Note: the PDK is modified. The flow below ran on ASAP7 with modified .lib files, in which the cells' delays, pin capacitances and power were randomly rescaled. The results are therefore not those of the original ASAP7. The other PDK files (.lef, .gds, wire RC) are unchanged.

===== config.mk =====
export PLATFORM = asap7
export DESIGN_NAME = lsu
export DESIGN_NICKNAME = d
export VERILOG_FILES = /design/src/rtl/lsu.sv
export SDC_FILE = /design/constraint.sdc
export NUM_CORES = 1
export LEC_CHECK = 0
export BUFFER_PORTS_ARGS = -buffer_cell BUFx2_ASAP7_75t_R
export CAP_MARGIN = 20
export CORE_MARGIN = 1.5
export CORE_UTILIZATION = 28
export CORNER = TC
export CTS_BUF_LIST = BUFx16f_ASAP7_75t_R
export DETAILED_ROUTE_END_ITERATION = 10
export PLACE_DENSITY = 0.52
export SYNTH_ARGS = -nofsm -noshare
export SYNTH_HDL_FRONTEND = slang
export SYNTH_SLANG_ARGS = --single-unit
export TC_NLDM_LIB_FILES = /design/modified/asap7sc7p5t_AO_RVT_TT_nldm_211120.lib /design/modified/asap7sc7p5t_INVBUF_RVT_TT_nldm_220122.lib /design/modified/asap7sc7p5t_OA_RVT_TT_nldm_211120.lib /design/modified/asap7sc7p5t_SIMPLE_RVT_TT_nldm_211120.lib /design/modified/asap7sc7p5t_SEQ_RVT_TT_nldm_220123.lib
export TNS_END_PERCENT = 1

===== constraint.sdc =====
# times in ps, capacitances in fF
create_clock -name clk -period 850 [get_ports clk]
set_input_delay 127.5 -clock clk [delete_from_list [all_inputs] [get_ports clk]]
set_output_delay 127.5 -clock clk [all_outputs]
set_load 5 [all_outputs]

===== src/rtl/lsu.sv =====
// Load/store unit: one request at a time, byte-enabled valid/ready bus, extended load data
// and precise exceptions (cause + mtval address) returned as a one-cycle response pulse.
//   state | meaning
//   IDLE  | ready for a request; decodes illegal/misaligned before any bus access
//   BUS   | bus request outstanding; waits for ready, error or timeout
//   RESP  | rsp_valid_o pulse; rsp_* registers hold the result
module lsu #(
    parameter int XLEN    = 32,
    parameter int ADDR_W  = 32,
    parameter int TIMEOUT = 16
) (
    input  logic              clk,
    input  logic              rst,
    input  logic              req_valid_i,
    output logic              req_ready_o,
    input  logic              req_we_i,
    input  logic [2:0]        req_f3_i,
    input  logic [ADDR_W-1:0] req_addr_i,
    input  logic [XLEN-1:0]   req_wdata_i,
    input  logic [4:0]        req_rd_i,
    output logic              mem_valid_o,
    input  logic              mem_ready_i,
    output logic              mem_we_o,
    output logic [ADDR_W-1:0] mem_addr_o,
    output logic [XLEN/8-1:0] mem_be_o,
    output logic [XLEN-1:0]   mem_wdata_o,
    input  logic [XLEN-1:0]   mem_rdata_i,
    input  logic              mem_err_i,
    output logic              rsp_valid_o,
    output logic [4:0]        rsp_rd_o,
    output logic [XLEN-1:0]   rsp_rdata_o,
    output logic              rsp_exc_o,
    output logic [3:0]        rsp_cause_o,
    output logic [ADDR_W-1:0] rsp_addr_o
);
    localparam int BE_W  = XLEN / 8;
    localparam int OFF_W = $clog2(BE_W);
    localparam int TO_W  = (TIMEOUT > 1) ? $clog2(TIMEOUT) : 1;

    typedef enum logic [1:0] {IDLE, BUS, RESP} state_t;
    state_t state, state_nx;

    logic              we_q;
    logic [2:0]        f3_q;
    logic [ADDR_W-1:0] addr_q;
    logic [4:0]        rd_q;
    logic [TO_W-1:0]   to_cnt;

    logic              illegal, misaligned, early_exc, timeout_hit;
    logic [BE_W-1:0]   be_base;
    logic [OFF_W-1:0]  off_in;
    logic [XLEN-1:0]   rd_shift, ld_data;

    always_comb begin
        off_in  = req_addr_i[OFF_W-1:0];
        illegal = (req_f3_i == 3'd7) || (req_we_i && req_f3_i[2]) ||
                  ((XLEN == 32) && (req_f3_i == 3'd3 || req_f3_i == 3'd6));
        case (req_f3_i[1:0])
            2'd0:    misaligned = 1'b0;
            2'd1:    misaligned = req_addr_i[0];
            2'd2:    misaligned = |req_addr_i[1:0];
            default: misaligned = |req_addr_i[2:0];
        endcase
        early_exc = illegal || misaligned;
        case (req_f3_i[1:0])
            2'd0:    be_base = BE_W'(1);
            2'd1:    be_base = BE_W'(3);
            2'd2:    be_base = BE_W'(15);
            default: be_base = '1;
        endcase
    end

    always_comb begin
        rd_shift = mem_rdata_i >> {addr_q[OFF_W-1:0], 3'b000};
        case (f3_q[1:0])
            2'd0:    ld_data = f3_q[2] ? XLEN'(rd_shift[7:0])  : XLEN'($signed(rd_shift[7:0]));
            2'd1:    ld_data = f3_q[2] ? XLEN'(rd_shift[15:0]) : XLEN'($signed(rd_shift[15:0]));
            2'd2:    ld_data = f3_q[2] ? XLEN'(rd_shift[31:0]) : XLEN'($signed(rd_shift[31:0]));
            default: ld_data = rd_shift;
        endcase
    end

    // A ready arriving in the last allowed cycle wins over the timeout.
    assign timeout_hit = (TIMEOUT != 0) && (state == BUS) && !mem_ready_i &&
                         (to_cnt == TO_W'(TIMEOUT - 1));

    always_ff @(posedge clk) begin
        if (rst) state <= IDLE;
        else     state <= state_nx;
    end

    always_comb begin
        state_nx    = state;
        req_ready_o = 1'b0;
        mem_valid_o = 1'b0;
        rsp_valid_o = 1'b0;
        case (state)
            IDLE: begin
                req_ready_o = 1'b1;
                if (req_valid_i) state_nx = early_exc ? RESP : BUS;
            end
            BUS: begin
                mem_valid_o = 1'b1;
                if (mem_ready_i || timeout_hit) state_nx = RESP;
            end
            RESP: begin
                rsp_valid_o = 1'b1;
                state_nx    = IDLE;
            end
            default: state_nx = IDLE;
        endcase
    end

    always_ff @(posedge clk) begin
        if (rst) begin
            we_q        <= 1'b0;
            f3_q        <= '0;
            addr_q      <= '0;
            rd_q        <= '0;
            to_cnt      <= '0;
            mem_we_o    <= 1'b0;
            mem_addr_o  <= '0;
            mem_be_o    <= '0;
            mem_wdata_o <= '0;
            rsp_rd_o    <= '0;
            rsp_rdata_o <= '0;
            rsp_exc_o   <= 1'b0;
            rsp_cause_o <= '0;
            rsp_addr_o  <= '0;
        end else begin
            case (state)
                IDLE: if (req_valid_i) begin
                    we_q        <= req_we_i;
                    f3_q        <= req_f3_i;
                    addr_q      <= req_addr_i;
                    rd_q        <= req_rd_i;
                    to_cnt      <= '0;
                    mem_we_o    <= req_we_i;
                    mem_addr_o  <= {req_addr_i[ADDR_W-1:OFF_W], {OFF_W{1'b0}}};
                    mem_be_o    <= be_base << off_in;
                    mem_wdata_o <= req_wdata_i << {off_in, 3'b000};
                    if (early_exc) begin
                        rsp_rd_o    <= req_we_i ? 5'd0 : req_rd_i;
                        rsp_rdata_o <= '0;
                        rsp_exc_o   <= 1'b1;
                        rsp_cause_o <= illegal ? 4'd2 : (req_we_i ? 4'd6 : 4'd4);
                        rsp_addr_o  <= req_addr_i;
                    end
                end
                BUS: begin
                    if (mem_ready_i || timeout_hit) begin
                        rsp_rd_o   <= we_q ? 5'd0 : rd_q;
                        rsp_addr_o <= addr_q;
                        if (timeout_hit || mem_err_i) begin
                            rsp_rdata_o <= '0;
                            rsp_exc_o   <= 1'b1;
                            rsp_cause_o <= we_q ? 4'd7 : 4'd5;
                        end else begin
                            rsp_rdata_o <= we_q ? '0 : ld_data;
                            rsp_exc_o   <= 1'b0;
                            rsp_cause_o <= 4'd0;
                        end
                    end else begin
                        to_cnt <= to_cnt + 1'b1;
                    end
                end
                default: ;
            endcase
        end
    end
endmodule


===== asap7_excerpts/config.mk =====
# From asap7/config.mk (excerpt)
# A value set with ?= is a default, which the design's own settings replace.
export DONT_USE_CELLS          = *x1p*_ASAP7* *xp*_ASAP7*
export DONT_USE_CELLS          += SDF* ICG*
export MIN_ROUTING_LAYER       ?= M2
export MIN_CLK_ROUTING_LAYER   ?= M4
export MAX_ROUTING_LAYER       ?= M7

===== asap7_excerpts/tech.lef =====
# From asap7/lef/asap7_tech_1x_201209.lef (excerpt)
LAYER M2
  TYPE ROUTING ;
  DIRECTION HORIZONTAL ;
  WIDTH 0.018 ;
  PITCH 0.045 0.036 ;
END M2
LAYER M3
  TYPE ROUTING ;
  DIRECTION VERTICAL ;
  PITCH 0.036 ;
  WIDTH 0.018 ;
END M3
LAYER M4
  TYPE ROUTING ;
  DIRECTION HORIZONTAL ;
  PITCH 0.048 ;
  WIDTH 0.024 ;
END M4
LAYER M5
  TYPE ROUTING ;
  DIRECTION VERTICAL ;
  PITCH 0.048 ;
  WIDTH 0.024 ;
END M5
LAYER M6
  TYPE ROUTING ;
  DIRECTION HORIZONTAL ;
  PITCH 0.064 ;
  WIDTH 0.032 ;
END M6
LAYER M7
  TYPE ROUTING ;
  DIRECTION VERTICAL ;
  PITCH 0.064 ;
  WIDTH 0.032 ;
  TYPE ROUTING ;
  DIRECTION VERTICAL ;
END M7
# From asap7/lef/asap7sc7p5t_28_R_1x_220121a.lef (excerpt)
SITE asap7sc7p5t
  CLASS CORE ;
  SIZE 0.054 BY 0.270 ;
END asap7sc7p5t

===== asap7_excerpts/setRC.tcl =====
# From asap7/setRC.tcl (excerpt)
# kohm/um and fF/um, for estimates until the routed wires are extracted.
set_layer_rc -layer M2 -resistance 4.62311E-02 -capacitance 1.84542E-01
set_layer_rc -layer M3 -resistance 3.63251E-02 -capacitance 1.53955E-01
set_layer_rc -layer M4 -resistance 2.03083E-02 -capacitance 1.89434E-01
set_layer_rc -layer M5 -resistance 1.93005E-02 -capacitance 1.71593E-01
set_layer_rc -layer M6 -resistance 1.18619E-02 -capacitance 1.76146E-01
set_layer_rc -layer M7 -resistance 1.25311E-02 -capacitance 1.47030E-01
set_wire_rc -signal -resistance 3.23151E-02 -capacitance 1.73323E-01
set_wire_rc -clock -resistance 5.13971E-02 -capacitance 1.44549E-01

===== asap7_excerpts/modified/cells.lib =====
/* modified .lib (not the original values) */
/* An excerpt, not the whole library; the values are the modified ones that the flow read. It holds,
   for a selection of cell families, the type with the most total area after synthesis of the first
   run. Some cells of the worst setup path after synthesis of the first run are included. Some of
   that path's arcs have their delay table, with only the index points near the path's slews and
   loads. Where several tables fit an arc's edges, the slowest sets its delay; tables that set no
   delay on this path are left out. The other tables are samples, cut to their first index points.
   Units and nominal conditions, the same in each file, are given once. Everything else is left out.
   */
/* /design/modified/asap7sc7p5t_AO_RVT_TT_nldm_211120.lib (modified) */
library (asap7sc7p5t_AO_RVT_TT_nldm_211120) {
  delay_model : table_lookup;
  capacitive_load_unit (1,ff);
  leakage_power_unit : "1pW";
  time_unit : "1ps";
  voltage_unit : "1V";
  nom_voltage : 0.7;
  lu_table_template (delay_template_7x7_x1) {
    variable_1 : input_net_transition;
    variable_2 : total_output_net_capacitance;
  }
  power_lut_template (power_template_7x7_x1) {
    variable_1 : input_transition_time;
    variable_2 : total_output_net_capacitance;
  }
  cell (AO21x1_ASAP7_75t_R) {
    area : 0.08748;
    leakage_power () {
      value : 215.973;
    }
    pin (Y) {
      direction : output;
      function : "(A1 * A2) + (B)";
      internal_power () {
        related_pin : "B";
        when : "(!A1 * !A2)";
        rise_power (power_template_7x7_x1) {
          index_1 ("5, 10, 20");
          index_2 ("0.72, 1.44");
          values ( \
            "0.050536, 0.052563", \
            "0.048456, 0.0503685", \
            "0.046418, 0.0480298" \
          );
        }
      }
    }
    pin (A1) {
      direction : input;
      capacitance : 0.795116;
    }
    pin (A2) {
      direction : input;
      capacitance : 0.815129;
    }
    pin (B) {
      direction : input;
      capacitance : 0.816154;
    }
  }
  cell (AO32x2_ASAP7_75t_R) {
    area : 0.13122;
    pin (Y) {
      direction : output;
      function : "(A1 * A2 * A3) + (B1 * B2)";
      timing () {
        related_pin : "B1";
        timing_sense : positive_unate;
        timing_type : combinational;
        when : "(A1 * A2 * !A3 * B2)";
        cell_rise (delay_template_7x7_x1) {
          index_1 ("10, 20, 40, 80");
          index_2 ("1.44, 2.88");
          values ( \
            "46.2174, 52.9317", \
            "51.0046, 57.8792", \
            "60.6058, 67.4638", \
            "75.6767, 82.8272" \
          );
        }
      }
    }
    pin (A1) {
      direction : input;
      capacitance : 0.727011;
    }
    pin (A2) {
      direction : input;
      capacitance : 0.595818;
    }
    pin (A3) {
      direction : input;
      capacitance : 0.663513;
    }
    pin (B1) {
      direction : input;
      capacitance : 0.635584;
    }
    pin (B2) {
      direction : input;
      capacitance : 0.573922;
    }
  }
}
/* /design/modified/asap7sc7p5t_INVBUF_RVT_TT_nldm_220122.lib (modified) */
library (asap7sc7p5t_INVBUF_RVT_TT_nldm_211120) {
  lu_table_template (delay_template_7x7_x1) {
    variable_1 : input_net_transition;
    variable_2 : total_output_net_capacitance;
  }
  power_lut_template (power_template_7x7_x1) {
    variable_1 : input_transition_time;
    variable_2 : total_output_net_capacitance;
  }
  cell (BUFx2_ASAP7_75t_R) {
    area : 0.0729;
    leakage_power () {
      value : 308.323;
    }
    pin (Y) {
      direction : output;
      function : "A";
      internal_power () {
        related_pin : "A";
        rise_power (power_template_7x7_x1) {
          index_1 ("5, 10");
          index_2 ("1.44, 2.88, 5.76");
          values ( \
            "0.128607, 0.134757, 0.140311", \
            "0.12591, 0.131549, 0.137838" \
          );
        }
      }
    }
    pin (A) {
      direction : input;
      capacitance : 0.667849;
    }
  }
  cell (BUFx6f_ASAP7_75t_R) {
    area : 0.1458;
    pin (Y) {
      direction : output;
      function : "A";
      timing () {
        related_pin : "A";
        timing_sense : positive_unate;
        timing_type : combinational;
        cell_rise (delay_template_7x7_x1) {
          index_1 ("40, 80, 160");
          index_2 ("5.76, 11.52, 23.04");
          values ( \
            "49.4871, 57.2903, 71.8125", \
            "62.0695, 70.0085, 84.5494", \
            "78.8093, 87.1525, 101.742" \
          );
        }
      }
    }
    pin (A) {
      direction : input;
      capacitance : 1.50359;
    }
  }
  cell (INVx1_ASAP7_75t_R) {
    area : 0.04374;
    leakage_power () {
      value : 95.667;
    }
    pin (Y) {
      direction : output;
      function : "!A";
      timing () {
        related_pin : "A";
        timing_sense : negative_unate;
        timing_type : combinational;
        cell_rise (delay_template_7x7_x1) {
          index_1 ("5, 10");
          index_2 ("0.72, 1.44, 2.88");
          values ( \
            "12.7092, 18.1079, 28.6589", \
            "16.0068, 21.3733, 31.8557" \
          );
        }
      }
    }
    pin (A) {
      direction : input;
      capacitance : 0.632327;
    }
  }
}
/* /design/modified/asap7sc7p5t_OA_RVT_TT_nldm_211120.lib (modified) */
library (asap7sc7p5t_OA_RVT_TT_nldm_211120) {
  lu_table_template (delay_template_7x7_x1) {
    variable_1 : input_net_transition;
    variable_2 : total_output_net_capacitance;
  }
  cell (OA211x2_ASAP7_75t_R) {
    area : 0.11664;
    leakage_power () {
      value : 255.098;
    }
    pin (Y) {
      direction : output;
      function : "(A1 * B * C) + (A2 * B * C)";
      timing () {
        related_pin : "A1";
        timing_sense : positive_unate;
        timing_type : combinational;
        cell_rise (delay_template_7x7_x1) {
          index_1 ("5, 10");
          index_2 ("1.44, 2.88");
          values ( \
            "43.5022, 50.4253", \
            "45.8321, 52.764" \
          );
        }
      }
    }
    pin (A1) {
      direction : input;
      capacitance : 0.502735;
    }
    pin (A2) {
      direction : input;
      capacitance : 0.532415;
    }
    pin (B) {
      direction : input;
      capacitance : 0.405626;
    }
    pin (C) {
      direction : input;
      capacitance : 0.416588;
    }
  }
}
/* /design/modified/asap7sc7p5t_SIMPLE_RVT_TT_nldm_211120.lib (modified) */
library (asap7sc7p5t_SIMPLE_RVT_TT_nldm_211120) {
  lu_table_template (delay_template_7x7_x1) {
    variable_1 : input_net_transition;
    variable_2 : total_output_net_capacitance;
  }
  cell (AND2x2_ASAP7_75t_R) {
    area : 0.08748;
    leakage_power () {
      value : 347.504;
    }
    pin (Y) {
      direction : output;
      function : "(A * B)";
    }
    pin (A) {
      direction : input;
      capacitance : 0.594491;
    }
    pin (B) {
      direction : input;
      capacitance : 0.647376;
    }
  }
  cell (AND2x4_ASAP7_75t_R) {
    area : 0.1458;
    pin (Y) {
      direction : output;
      function : "(A * B)";
      timing () {
        related_pin : "B";
        timing_sense : positive_unate;
        timing_type : combinational;
        cell_rise (delay_template_7x7_x1) {
          index_1 ("40, 80, 160");
          index_2 ("5.76, 11.52, 23.04");
          values ( \
            "57.4796, 68.9656, 90.1962", \
            "69.2491, 80.5824, 102.029", \
            "84.8407, 96.4289, 117.561" \
          );
        }
      }
    }
    pin (A) {
      direction : input;
      capacitance : 1.25807;
    }
    pin (B) {
      direction : input;
      capacitance : 1.21329;
    }
  }
  cell (AND4x2_ASAP7_75t_R) {
    area : 0.11664;
    pin (Y) {
      direction : output;
      function : "(A * B * C * D)";
      timing () {
        related_pin : "D";
        timing_sense : positive_unate;
        timing_type : combinational;
        cell_rise (delay_template_7x7_x1) {
          index_1 ("20, 40");
          index_2 ("2.88, 5.76, 11.52");
          values ( \
            "77.6093, 91.4152, 114.859", \
            "82.5565, 96.3547, 119.791" \
          );
        }
      }
    }
    pin (A) {
      direction : input;
      capacitance : 0.730745;
    }
    pin (B) {
      direction : input;
      capacitance : 0.677921;
    }
    pin (C) {
      direction : input;
      capacitance : 0.67488;
    }
    pin (D) {
      direction : input;
      capacitance : 0.695954;
    }
  }
  cell (NAND2x1_ASAP7_75t_R) {
    area : 0.08748;
    leakage_power () {
      value : 227.176;
    }
    pin (Y) {
      direction : output;
      function : "(!A) + (!B)";
      timing () {
        related_pin : "A";
        timing_sense : negative_unate;
        timing_type : combinational;
        cell_rise (delay_template_7x7_x1) {
          index_1 ("5, 10");
          index_2 ("0.72, 1.44");
          values ( \
            "10.4809, 13.4747", \
            "12.2134, 15.3055" \
          );
        }
      }
    }
    pin (A) {
      direction : input;
      capacitance : 1.27734;
    }
    pin (B) {
      direction : input;
      capacitance : 1.27753;
    }
  }
  cell (NOR2x1_ASAP7_75t_R) {
    area : 0.08748;
    leakage_power () {
      value : 119.812;
    }
    pin (Y) {
      direction : output;
      function : "(!A * !B)";
      timing () {
        related_pin : "A";
        timing_sense : negative_unate;
        timing_type : combinational;
        cell_rise (delay_template_7x7_x1) {
          index_1 ("5, 10, 20");
          index_2 ("0.72, 1.44, 2.88");
          values ( \
            "13.1995, 17.1897, 25.0504", \
            "15.338, 19.3596, 27.2612", \
            "18.7332, 23.2083, 31.1523" \
          );
        }
      }
    }
    pin (A) {
      direction : input;
      capacitance : 1.43194;
    }
    pin (B) {
      direction : input;
      capacitance : 1.45457;
    }
  }
  cell (OR2x2_ASAP7_75t_R) {
    area : 0.08748;
    leakage_power () {
      value : 244.803;
    }
    pin (Y) {
      direction : output;
      function : "(A) + (B)";
    }
    pin (A) {
      direction : input;
      capacitance : 0.633396;
    }
    pin (B) {
      direction : input;
      capacitance : 0.650955;
    }
  }
  cell (OR5x1_ASAP7_75t_R) {
    area : 0.11664;
    pin (Y) {
      direction : output;
      function : "(A) + (B) + (C) + (D) + (E)";
      timing () {
        related_pin : "E";
        timing_sense : positive_unate;
        timing_type : combinational;
        cell_rise (delay_template_7x7_x1) {
          index_1 ("5, 10, 20");
          index_2 ("1.44, 2.88, 5.76");
          values ( \
            "23.1805, 29.5382, 41.623", \
            "24.9641, 31.3132, 43.4035", \
            "28.5791, 34.8729, 46.9625" \
          );
        }
      }
    }
    pin (A) {
      direction : input;
      capacitance : 0.645826;
    }
    pin (B) {
      direction : input;
      capacitance : 0.587084;
    }
    pin (C) {
      direction : input;
      capacitance : 0.585008;
    }
    pin (D) {
      direction : input;
      capacitance : 0.585795;
    }
    pin (E) {
      direction : input;
      capacitance : 0.63243;
    }
  }
  cell (TIELOx1_ASAP7_75t_R) {
    area : 0.04374;
    leakage_power () {
      value : 4.07275;
    }
    pin (L) {
      direction : output;
      function : "0";
    }
  }
}
/* /design/modified/asap7sc7p5t_SEQ_RVT_TT_nldm_220123.lib (modified) */
library (asap7sc7p5t_SEQ_RVT_TT_nldm_220123) {
  lu_table_template (delay_template_7x7) {
    variable_1 : input_net_transition;
    variable_2 : total_output_net_capacitance;
  }
  power_lut_template (passive_power_template_7x1) {
    variable_1 : input_transition_time;
  }
  cell (DFFHQNx1_ASAP7_75t_R) {
    area : 0.2916;
    leakage_power () {
      value : 411.229;
    }
    pin (QN) {
      direction : output;
      function : "IQN";
      timing () {
        related_pin : "CLK";
        timing_sense : non_unate;
        timing_type : rising_edge;
        cell_rise (delay_template_7x7) {
          index_1 ("5, 10, 20");
          index_2 ("0.72, 1.44");
          values ( \
            "56.7316, 62.6278", \
            "58.8197, 64.7225", \
            "62.7622, 68.6668" \
          );
        }
      }
    }
    pin (CLK) {
      direction : input;
      capacitance : 0.488978;
      internal_power () {
        when : "(!D * !QN)";
        fall_power (passive_power_template_7x1) {
          index_1 ("5, 10, 20");
          values ( \
            "0.516453, 0.513365, 0.508055" \
          );
        }
      }
    }
    pin (D) {
      direction : input;
      capacitance : 0.575587;
    }
    ff (IQN,IQNN) {
      clocked_on : "CLK";
      next_state : "!D";
    }
  }
}

The following results are with the modified .lib, not the original.
-- Yosys cells after proc, flatten, opt, wreduce, memory -nomap -nowiden
Index checks and enable logic that the tools add are counted.
- register bits: 187
- input bits: 110
- add/subtract/negate cells: 1
- eq/ne operators: 13
- shifts and indexed selects: 3
- multiplexer cells: 44
- reductions and logical operators: 20
- operators by type and width (operator ; count):
    2-to-1 mux 32 bit ; 10
    one-hot mux 32 bit (2 select lines) ; 3
    << shifter 32 x 5 -> 32 bit ; 1
    >> shifter 32 x 5 -> 32 bit ; 1
    2-to-1 mux 5 bit ; 5
    one-hot mux 4 bit (2 select lines) ; 3
    2-to-1 mux 4 bit ; 5
    2-to-1 mux 2 bit ; 5
    one-hot mux 5 bit (2 select lines) ; 1
    2-to-1 mux 1 bit ; 7
    equality test 2 x 1 -> 1 bit, second input constant ; 3
    equality test 3 bit, second input constant ; 2
    zero test 2 bit ; 3
    logical OR 1 bit ; 6
    2-to-1 mux 3 bit ; 2
    inequality test 2 bit, second input constant ; 3
    adder 4 x 1 -> 4 bit, second input constant ; 1
    equality test 2 bit, second input constant ; 2
    equality test 4 bit, second input constant ; 1
    one-hot mux 2 bit (2 select lines) ; 1
    AND reduction 2 bit ; 2
    AND reduction 4 bit ; 1
    << shifter 4 x 2 -> 4 bit ; 1
    equality test 3 x 2 -> 1 bit, second input constant ; 1
    9 further kinds ; 11

-- Longest topological paths before layout
Gate-level depths: netlist of the first run.
- depth after elaboration: 7
- mapped depth: 8
- depth with buffers taken out: 6

-- Least setup slack after synthesis of the first run
No wires, ideal clock.
- path kind: input to register
- from: input mem_ready_i
- to: register rsp_rdata_o[22]
- library setup time: 26.0 ps
- data arrival time: 508.1 ps
- path slack: 315.9 ps
- stages on the path: 6
- buffers on the path: 1
- cell sequence: OR5x1 AND4x2 AND2x4 AND4x2 BUFx6f AO32x2
- cells in the longest elaborated chain, start to end: 7
- elaborated cells on any way between the ends: 10
- those cells by class: 1 x eq/ne; 3 x mux; 6 x reduce/logical
- RTL lines (what ; line ; source):
    from (decl) ; 22 ; input logic mem_ready_i,
    zero test 1 bit ; 84 ; assign timeout_hit = (TIMEOUT != 0) && (state == BUS) && !mem_ready_i &&
    logical AND 1 bit (2 in a row) ; 84 ;
    logical OR 1 bit ; 154 ; if (timeout_hit || mem_err_i) begin
    2-to-1 mux 32 bit ; 154 ;
    2-to-1 mux 32 bit ; 151 ; if (mem_ready_i || timeout_hit) begin
    one-hot mux 32 bit (2 select lines) ; 131 ; case (state)
    to (signal assigned) ; 159 ; rsp_rdata_o <= we_q ? '0 : ld_data;
    to (decl) ; 31 ; output logic [XLEN-1:0] rsp_rdata_o,
Parallel ways exist; a longest one is shown, timed or not. The select of a mux whose other input is x is not followed.
A chain may end at the register's enable or synchronous reset.

-- Final worst setup path of the first run
- from: register state[0]
- to: output mem_valid_o
- cells in the longest elaborated chain, start to end: 2
- RTL lines (what ; line ; source):
    from (decl) ; 41 ; state_t state, state_nx;
    from (signal assigned) ; 89 ; else state <= state_nx;
    equality test 2 x 1 -> 1 bit ; 97 ; case (state)
    2-to-1 mux 1 bit ; 97 ;
    to (decl) ; 21 ; output logic mem_valid_o,
No other way between the ends.

-- Cells and area after synthesis of the first run, for the excerpt's cell types
- cells by type (library cell ; count ; area of all instances (µm²)):
    DFFHQNx1 ; 156 ; 45.490
    AO21x1 ; 105 ; 9.185
    BUFx2 ; 99 ; 7.217
    INVx1 ; 157 ; 6.867
    AND2x2 ; 78 ; 6.823
    OA211x2 ; 50 ; 5.832
    OR2x2 ; 41 ; 3.587
    NOR2x1 ; 38 ; 3.324
    AO32x2 ; 10 ; 1.312
    NAND2x1 ; 12 ; 1.050
    BUFx6f ; 5 ; 0.729
    AND4x2 ; 3 ; 0.350
    AND2x4 ; 2 ; 0.292
    OR5x1 ; 1 ; 0.117
    TIELOx1 ; 1 ; 0.044
    types not in the excerpt (22) ; 255 ; 32.236
    total ; 1013 ; 124.455

-- Slew, load and delay along the worst setup path after synthesis of the first run
No wires, ideal clock.
- path kind: input to register
- arrival at the input port: 127.5 ps
- arcs (library cell ; arc ; edge in and out ; input transition (ps) ; output load (fF) ; arc delay (ps) ; arrival at the output (ps)):
    OR5x1 ; E -> Y ; rise -> rise ; 0.0 ; 1.97 ; 23.7 ; 151.2
    AND4x2 ; D -> Y ; rise -> rise ; 22.8 ; 4.79 ; 87.5 ; 238.7
    AND2x4 ; B -> Y ; rise -> rise ; 57.7 ; 5.95 ; 63.1 ; 301.8
    AND4x2 ; D -> Y ; rise -> rise ; 34.7 ; 6.05 ; 96.3 ; 398.0
    BUFx6f ; A -> Y ; rise -> rise ; 69.0 ; 6.29 ; 59.3 ; 457.4
    AO32x2 ; B1 -> Y ; rise -> rise ; 28.0 ; 0.58 ; 50.7 ; 508.1
- data arrival time: 508.1 ps
- required time: 824.0 ps
- path slack: 315.9 ps

The following results are with the modified .lib, not the original.
==> impl_metrics.toml, run 1 <==
[sta]
period_needed_ps = 722
fin_ws_ps = 128
setup_violations = 0
fin_crit_sh_pct = 85.0
hold_violations = 0
finalClockSkew_ps = 14.0
finalSetupTns_ps = 0
drv_slew = 0
relSlewSlack_pct = 15.4
max_freq_ghz = 1.38
rsz0062_at_grt = "false"
tightest_slew_ps = 271

[floorplan]
die_x_um = 24.1
die_y_um = 24.1
start_util_pct = 28.4
ios = 256
die-area_um2 = 580
rows = 77
fp.coreArea_um2 = 438

[setup_path]
crit_path_end_kind = "output pin"
cp_max_fo = 28
worstPathArrival_ps = 595
worst_ep_required_time_ps = 723
crit_path_start_kind = "register"
crit_type = "register to output pin"

[logic_synthesis]
synth-seq-area-share_pct = 36.6
synth_top_cells_by_area = "DFFHQNx1 37%, AO21x1 7.4%, BUFx2 5.8%"
yosysTopAreaCell = "DFFHQNx1"
synthDominantCellAreaShare_pct = 36.6
synth_warnings = 1
netlist_area_um2 = 124
syn_avg_cell_area_um2 = 0.123
synth_cell_types = 37
ys_ff_latch = 156
netlist_instances = 1013

[global_route]
grt-ovfl-total = 0
grt_start_max_net_pins = 59
grt_pass1_vias = 9072
grt_usage_pct = 7.60
grt_pass1_wl_um = 5450

[power_and_ir_drop]
power.leakage_uw = 0.250
p_int_uw = 383
combPwrFrac_pct = 27.4
peakVddDrop_mv = 2.40
power_frac_seq_pct = 36.3
clock_power_share_pct = 36.3
powerDensity_nw_per_um2 = 4200
switching_share_pct = 38.0
p_total_uw = 618
p_sw_uw = 235

[final_layout]
postLayoutCoreUtil_pct = 33.6
drive_gt1_share_pct = 47.1
final_cell_mix = "251 x BUFx2, 157 x INVx1, 156 x DFFHQNx1"
insertedDiodeCount = 0
layout.nets = 1295
area_growth_pct = 18.3
final_common_cell = "BUFx2"

[cts]
numCtsBuffers = 17
clk_latency_ps = 135
postCtsHoldBufs = 0
cts_setup_buffers = 0
cts_root_buffer = "BUFx16f"
cts_sinks = 156
clk_path_buf_depth = 2
clkTransAtPathRegs_ps = 25
cts.repair.resized = 0
cts.htree.levels = 4
cts_tree = "done"

[placed_design]
portBuffers = 252
pre_cts_slack_ps = 172
place_congestion = 0.570
dp_hpwl_um = 2700

[route]
drt_iter0_drc = 270
drtPass1Iterations = 4
drt-vias-per-instance = 7.48
drcViolationCount = 0
num_vias = 10100
wl_per_cell_um = 2.76
ant_nets = 0
routed_wl_um = 3730

[min_path]
hold_path.class = "primary input to register"

[run_status]
status = "complete, no violations"

[run]
cap_violations = 0
cells in the mapped netlist (all sizes together):
cell type,instances
OR4,17
NOR2,39
AOI211,35
AOI21,9
AO221,9
AO211,7
AND2,80
AO32,42
BUF,120
OR2,41
OAI21,10
AND3,22
TIELO,1
AOI221,1
AO22,12
DFFHQN,156
OA21,37
OR5,1
OR3,6
AND4,11
INV,161
AO33,8
NAND2,12
OA211,50
AO21,106
AO222,20
power by group through the flow:
stage / clock [µW] / sequential, µW / combinational [µW]
finish: 225 / 224 / 169
global route: 238 / 226 / 177
CTS: 230 / 225 / 170
detailed placement: 0 / 233 / 169
global placement: 0 / 233 / 170
floorplan: 0 / 230 / 137
final cells by class:
class	instances	area (µm²)
flip-flops and latches	156	45.5
clock inverters	12	1.02
repair buffers	271	20.4
tie cells	3	0.131
multi-input cells	575	62.4
fillers	2090	291
well taps	154	4.49
inverters	161	7.28
clock buffers	19	6.09
stage by stage:
stage	cell area, µm²	std cells	hold WS [ps]
after global placement	140	1318	84.9
after detailed placement	140	1318	86.1
after floorplan	125	1015	82.0
after global routing	147	1351	41.9
after CTS	147	1349	38.7
final	147	1351	46.1
registers in the layout, indices dropped and copies added (netlist names):
register     cells
addr_q          32
mem_wdata_o     32
rsp_addr_o      32
rsp_rdata_o     32
rd_q             5
rsp_rd_o         5
mem_be_o         4
to_cnt           4
f3_q             3
rsp_cause_o      3
state            2
rsp_exc_o        1
we_q             1
worst max-delay path, stage by stage (launching register included):
cell and delay [ps]:
DFFHQNx1 90, INVx5 41, NAND2x1 81, INVx5 118, BUFx2 113
path summary, 6_finish.rpt:
check / start / endpoint / slack [ps] / cells past startpoint
setup / recovery: state[0] / mem_valid_o / 128 / 4
setup reg to reg: addr_q[1] / rsp_rdata_o[30] / 209 / 5
hold / removal: req_wdata_i[6] / mem_wdata_o[22] / 46 / 2
hold reg to reg: rsp_cause_o[0] / rsp_cause_o[0] / 85 / 1
metal layers:
metal  vias up  global-route usage (%)  routed length, µm
M7           -                       0                  0
M2        5424                    17.0               1470
M4         150                    4.54                474
M5           0                    2.64                176
M3         693                    13.5               1610
M1        3833                       -                  -
M6           0                       0                  0
cell families after synthesis:
| family | after synthesis | share of synthesized area [%] |
|---|---|---|
| DFF | 156 | 36.6 |
| other | 1 | 0.0351 |
| buffers and inverters | 281 | 13.3 |
| and+or+nand+nor | 229 | 16.6 |
| AOI/OAI and AO/OA | 346 | 33.5 |
(Power assumes the default switching activity.)
==> run 2, diff against run 1 <==
- PLACE_DENSITY: 0.52 -> 0.54
- clock period: 850 -> 578 ps (I/O delays scaled with it)
The following results are with the modified .lib, not the original.
==> run 2 against run 1 <==
Compared with the run above:
- global-route usage down 0.16 points
- routed wire length shrank 1.6%
- largest power group unchanged
- highest routed layer unchanged
- count of clock-buffer cells in the layout unchanged
- largest cell class unchanged
- non-clock buffer count increased by 22
- critical path type unchanged
- critical path depth unchanged
==> impl_metrics.toml, run 2 (synthesized netlist as in run 1, its figures left out) <==
[placed_design]
dp_hpwl_um = 2720
portBuffers = 252
place_congestion = 0.565
placedCellCount = 1340
pre_cts_slack_ps = 28.1

[sta]
tightest_slew_ps = 257
hold_violations = 0
max_freq_ghz = 1.81
drv_slew = 0
relSlewSlack_pct = 19.7
finalClockSkew_ps = 13.2
rsz0062_at_grt = "false"
setup_violations = 0
fin_ws_ps = 24.8
period_needed_ps = 553
finalSetupTns_ps = 0
fin_crit_sh_pct = 95.7

[setup_path]
crit_path_end_kind = "output pin"
crit_path_start_kind = "register"
worst_ep_required_time_ps = 491
crit_chain = "INVx5, NAND2x1, INVx8, BUFx3"
cp_max_fo = 14
critical_path.top_delay_family = "buffers and inverters"
r2r_start = "state[1]"
crit_slowest_cell = "DFFHQNx1"
crit_type = "register to output pin"
crit_buf_inv = 3
rrSetupSlack_ps = 32
worstPathArrival_ps = 466
cp_slowest_stage_delay_ps = 89
r2r_cells = 6
reg2reg_to = "to_cnt[1]"

[min_path]
hold_path.class = "primary input to register"
min_path_cells = 2
holdPathEnd = "addr_q[1]"
hp-start = "rst"

[route]
drcViolationCount = 0
drt-vias-per-instance = 7.30
routed_wl_um = 3670
drtPass1Iterations = 4
drt_iter0_drc = 258
ant_nets = 0
wl_m4_um = 424
wl_per_cell_um = 2.67
m2Wirelength_um = 1450
num_vias = 10038
m3_length_um = 1600

[cts]
cts.htree.levels = 4
numCtsBuffers = 17
clk_latency_ps = 132
clk_path_buf_depth = 2
cts_sinks = 156
clkTransAtPathRegs_ps = 25
cts_tree = "done"
cts_root_buffer = "BUFx16f"
cts_setup_buffers = 0

[floorplan]
start_util_pct = 28.4
rows = 77
die-area_um2 = 580
ios = 256
die_y_um = 24.1
fp.coreArea_um2 = 438
die_x_um = 24.1

[run_status]
status = "complete, no violations"

[power_and_ir_drop]
powerDensity_nw_per_um2 = 6130
peakVddDrop_mv = 2.31
power.leakage_uw = 0.261

[global_route]
grt_usage_pct = 7.44
grt_pass1_vias = 9237
grt_start_max_net_pins = 51
grt_pass1_wl_um = 5390
grt-ovfl-total = 0

[final_layout]
final_cell_mix = "252 x BUFx2, 156 x INVx1, 156 x DFFHQNx1"
layout.nets = 1318
final-seq-area_um2 = 45.5
final_common_cell = "BUFx2"
fill_cells = 2137
layout.cells.non_filler = 1375
insertedDiodeCount = 0
area_growth_pct = 20.7
multiInputGateArea_um2 = 62.4
drive_gt1_share_pct = 48.2

[run]
cap_violations = 0
run 2: routing by layer:
metal / vias up / global-route usage, % / part of all wire (%)
M2: 5364 / 16.2 / 39
M7: - / 0 / 0
M4: 167 / 4.27 / 12
M3: 627 / 13.4 / 44
M1: 3880 / - / -
M5: 0 / 2.87 / 5.3
M6: 0 / 0 / 0
run 2: worst reg2reg max path, stage by stage, from the launching register on:
cell	delay, ps
DFFHQNx1	113
AND3x1	93
BUFx6f	67
BUFx6f	77
NOR2x1	86
OAI21x1	35
AND3x1	52
run 2: worst max-delay path by stage:
stage | startpoint | endpoint | slack, ps | cells past startpoint
finish | state[0] | mem_valid_o | 25 | 4
global route | state[0] | mem_valid_o | 1 | 4
CTS | state[0] | mem_valid_o | 2 | 4
detailed placement | req_f3_i[1] | rsp_rdata_o[13] | 28 | 8
global placement | req_f3_i[1] | rsp_rdata_o[9] | 30 | 8
floorplan | state[0] | rsp_rdata_o[22] | 68 | 6
run 2: repair_timing:
action                                  in CTS  in global routing
endpoints found under the setup margin       1                  1
gates resized for setup                      1                  2
cloned                                       0                  1
hold endpoints to repair                     2                  0
hold buffers                                 2                  0
run 2: area by class of cell:
class | count | share of cell area (%)
multi-input combinational | 575 | 41.5
timing repair inverter | 1 | 0.0582
clock inverter | 13 | 0.805
timing repair buffer | 293 | 15.4
tie | 3 | 0.0873
sequential | 156 | 30.3
clock buffer | 19 | 4.06
tap | 154 | 2.99
inverter | 161 | 4.87
run 2: through the flow:
| stage | utilization [%] | total power, µW | instance area (µm²) | hold WS (ps) |
|---|---|---|---|---|
| 2_1_floorplan | - | 540 | 125 | 82.0 |
| 3_3_place_gp | 32.6 | 597 | 143 | 84.7 |
| 3_5_place_dp | 32.6 | 597 | 143 | 86.7 |
| 4_1_cts | 34.3 | 930 | 150 | 0.00376 |
| 5_1_grt | 34.3 | 953 | 150 | 1.37 |
| 6_report | 34.3 | 920 | 150 | 9.62 |
run 2: power breakdown:
part           total (µW)  internal [µW]  switching [µW]
clock                 336            174             162
combinational         255           79.2             175
sequential            330            315            14.1
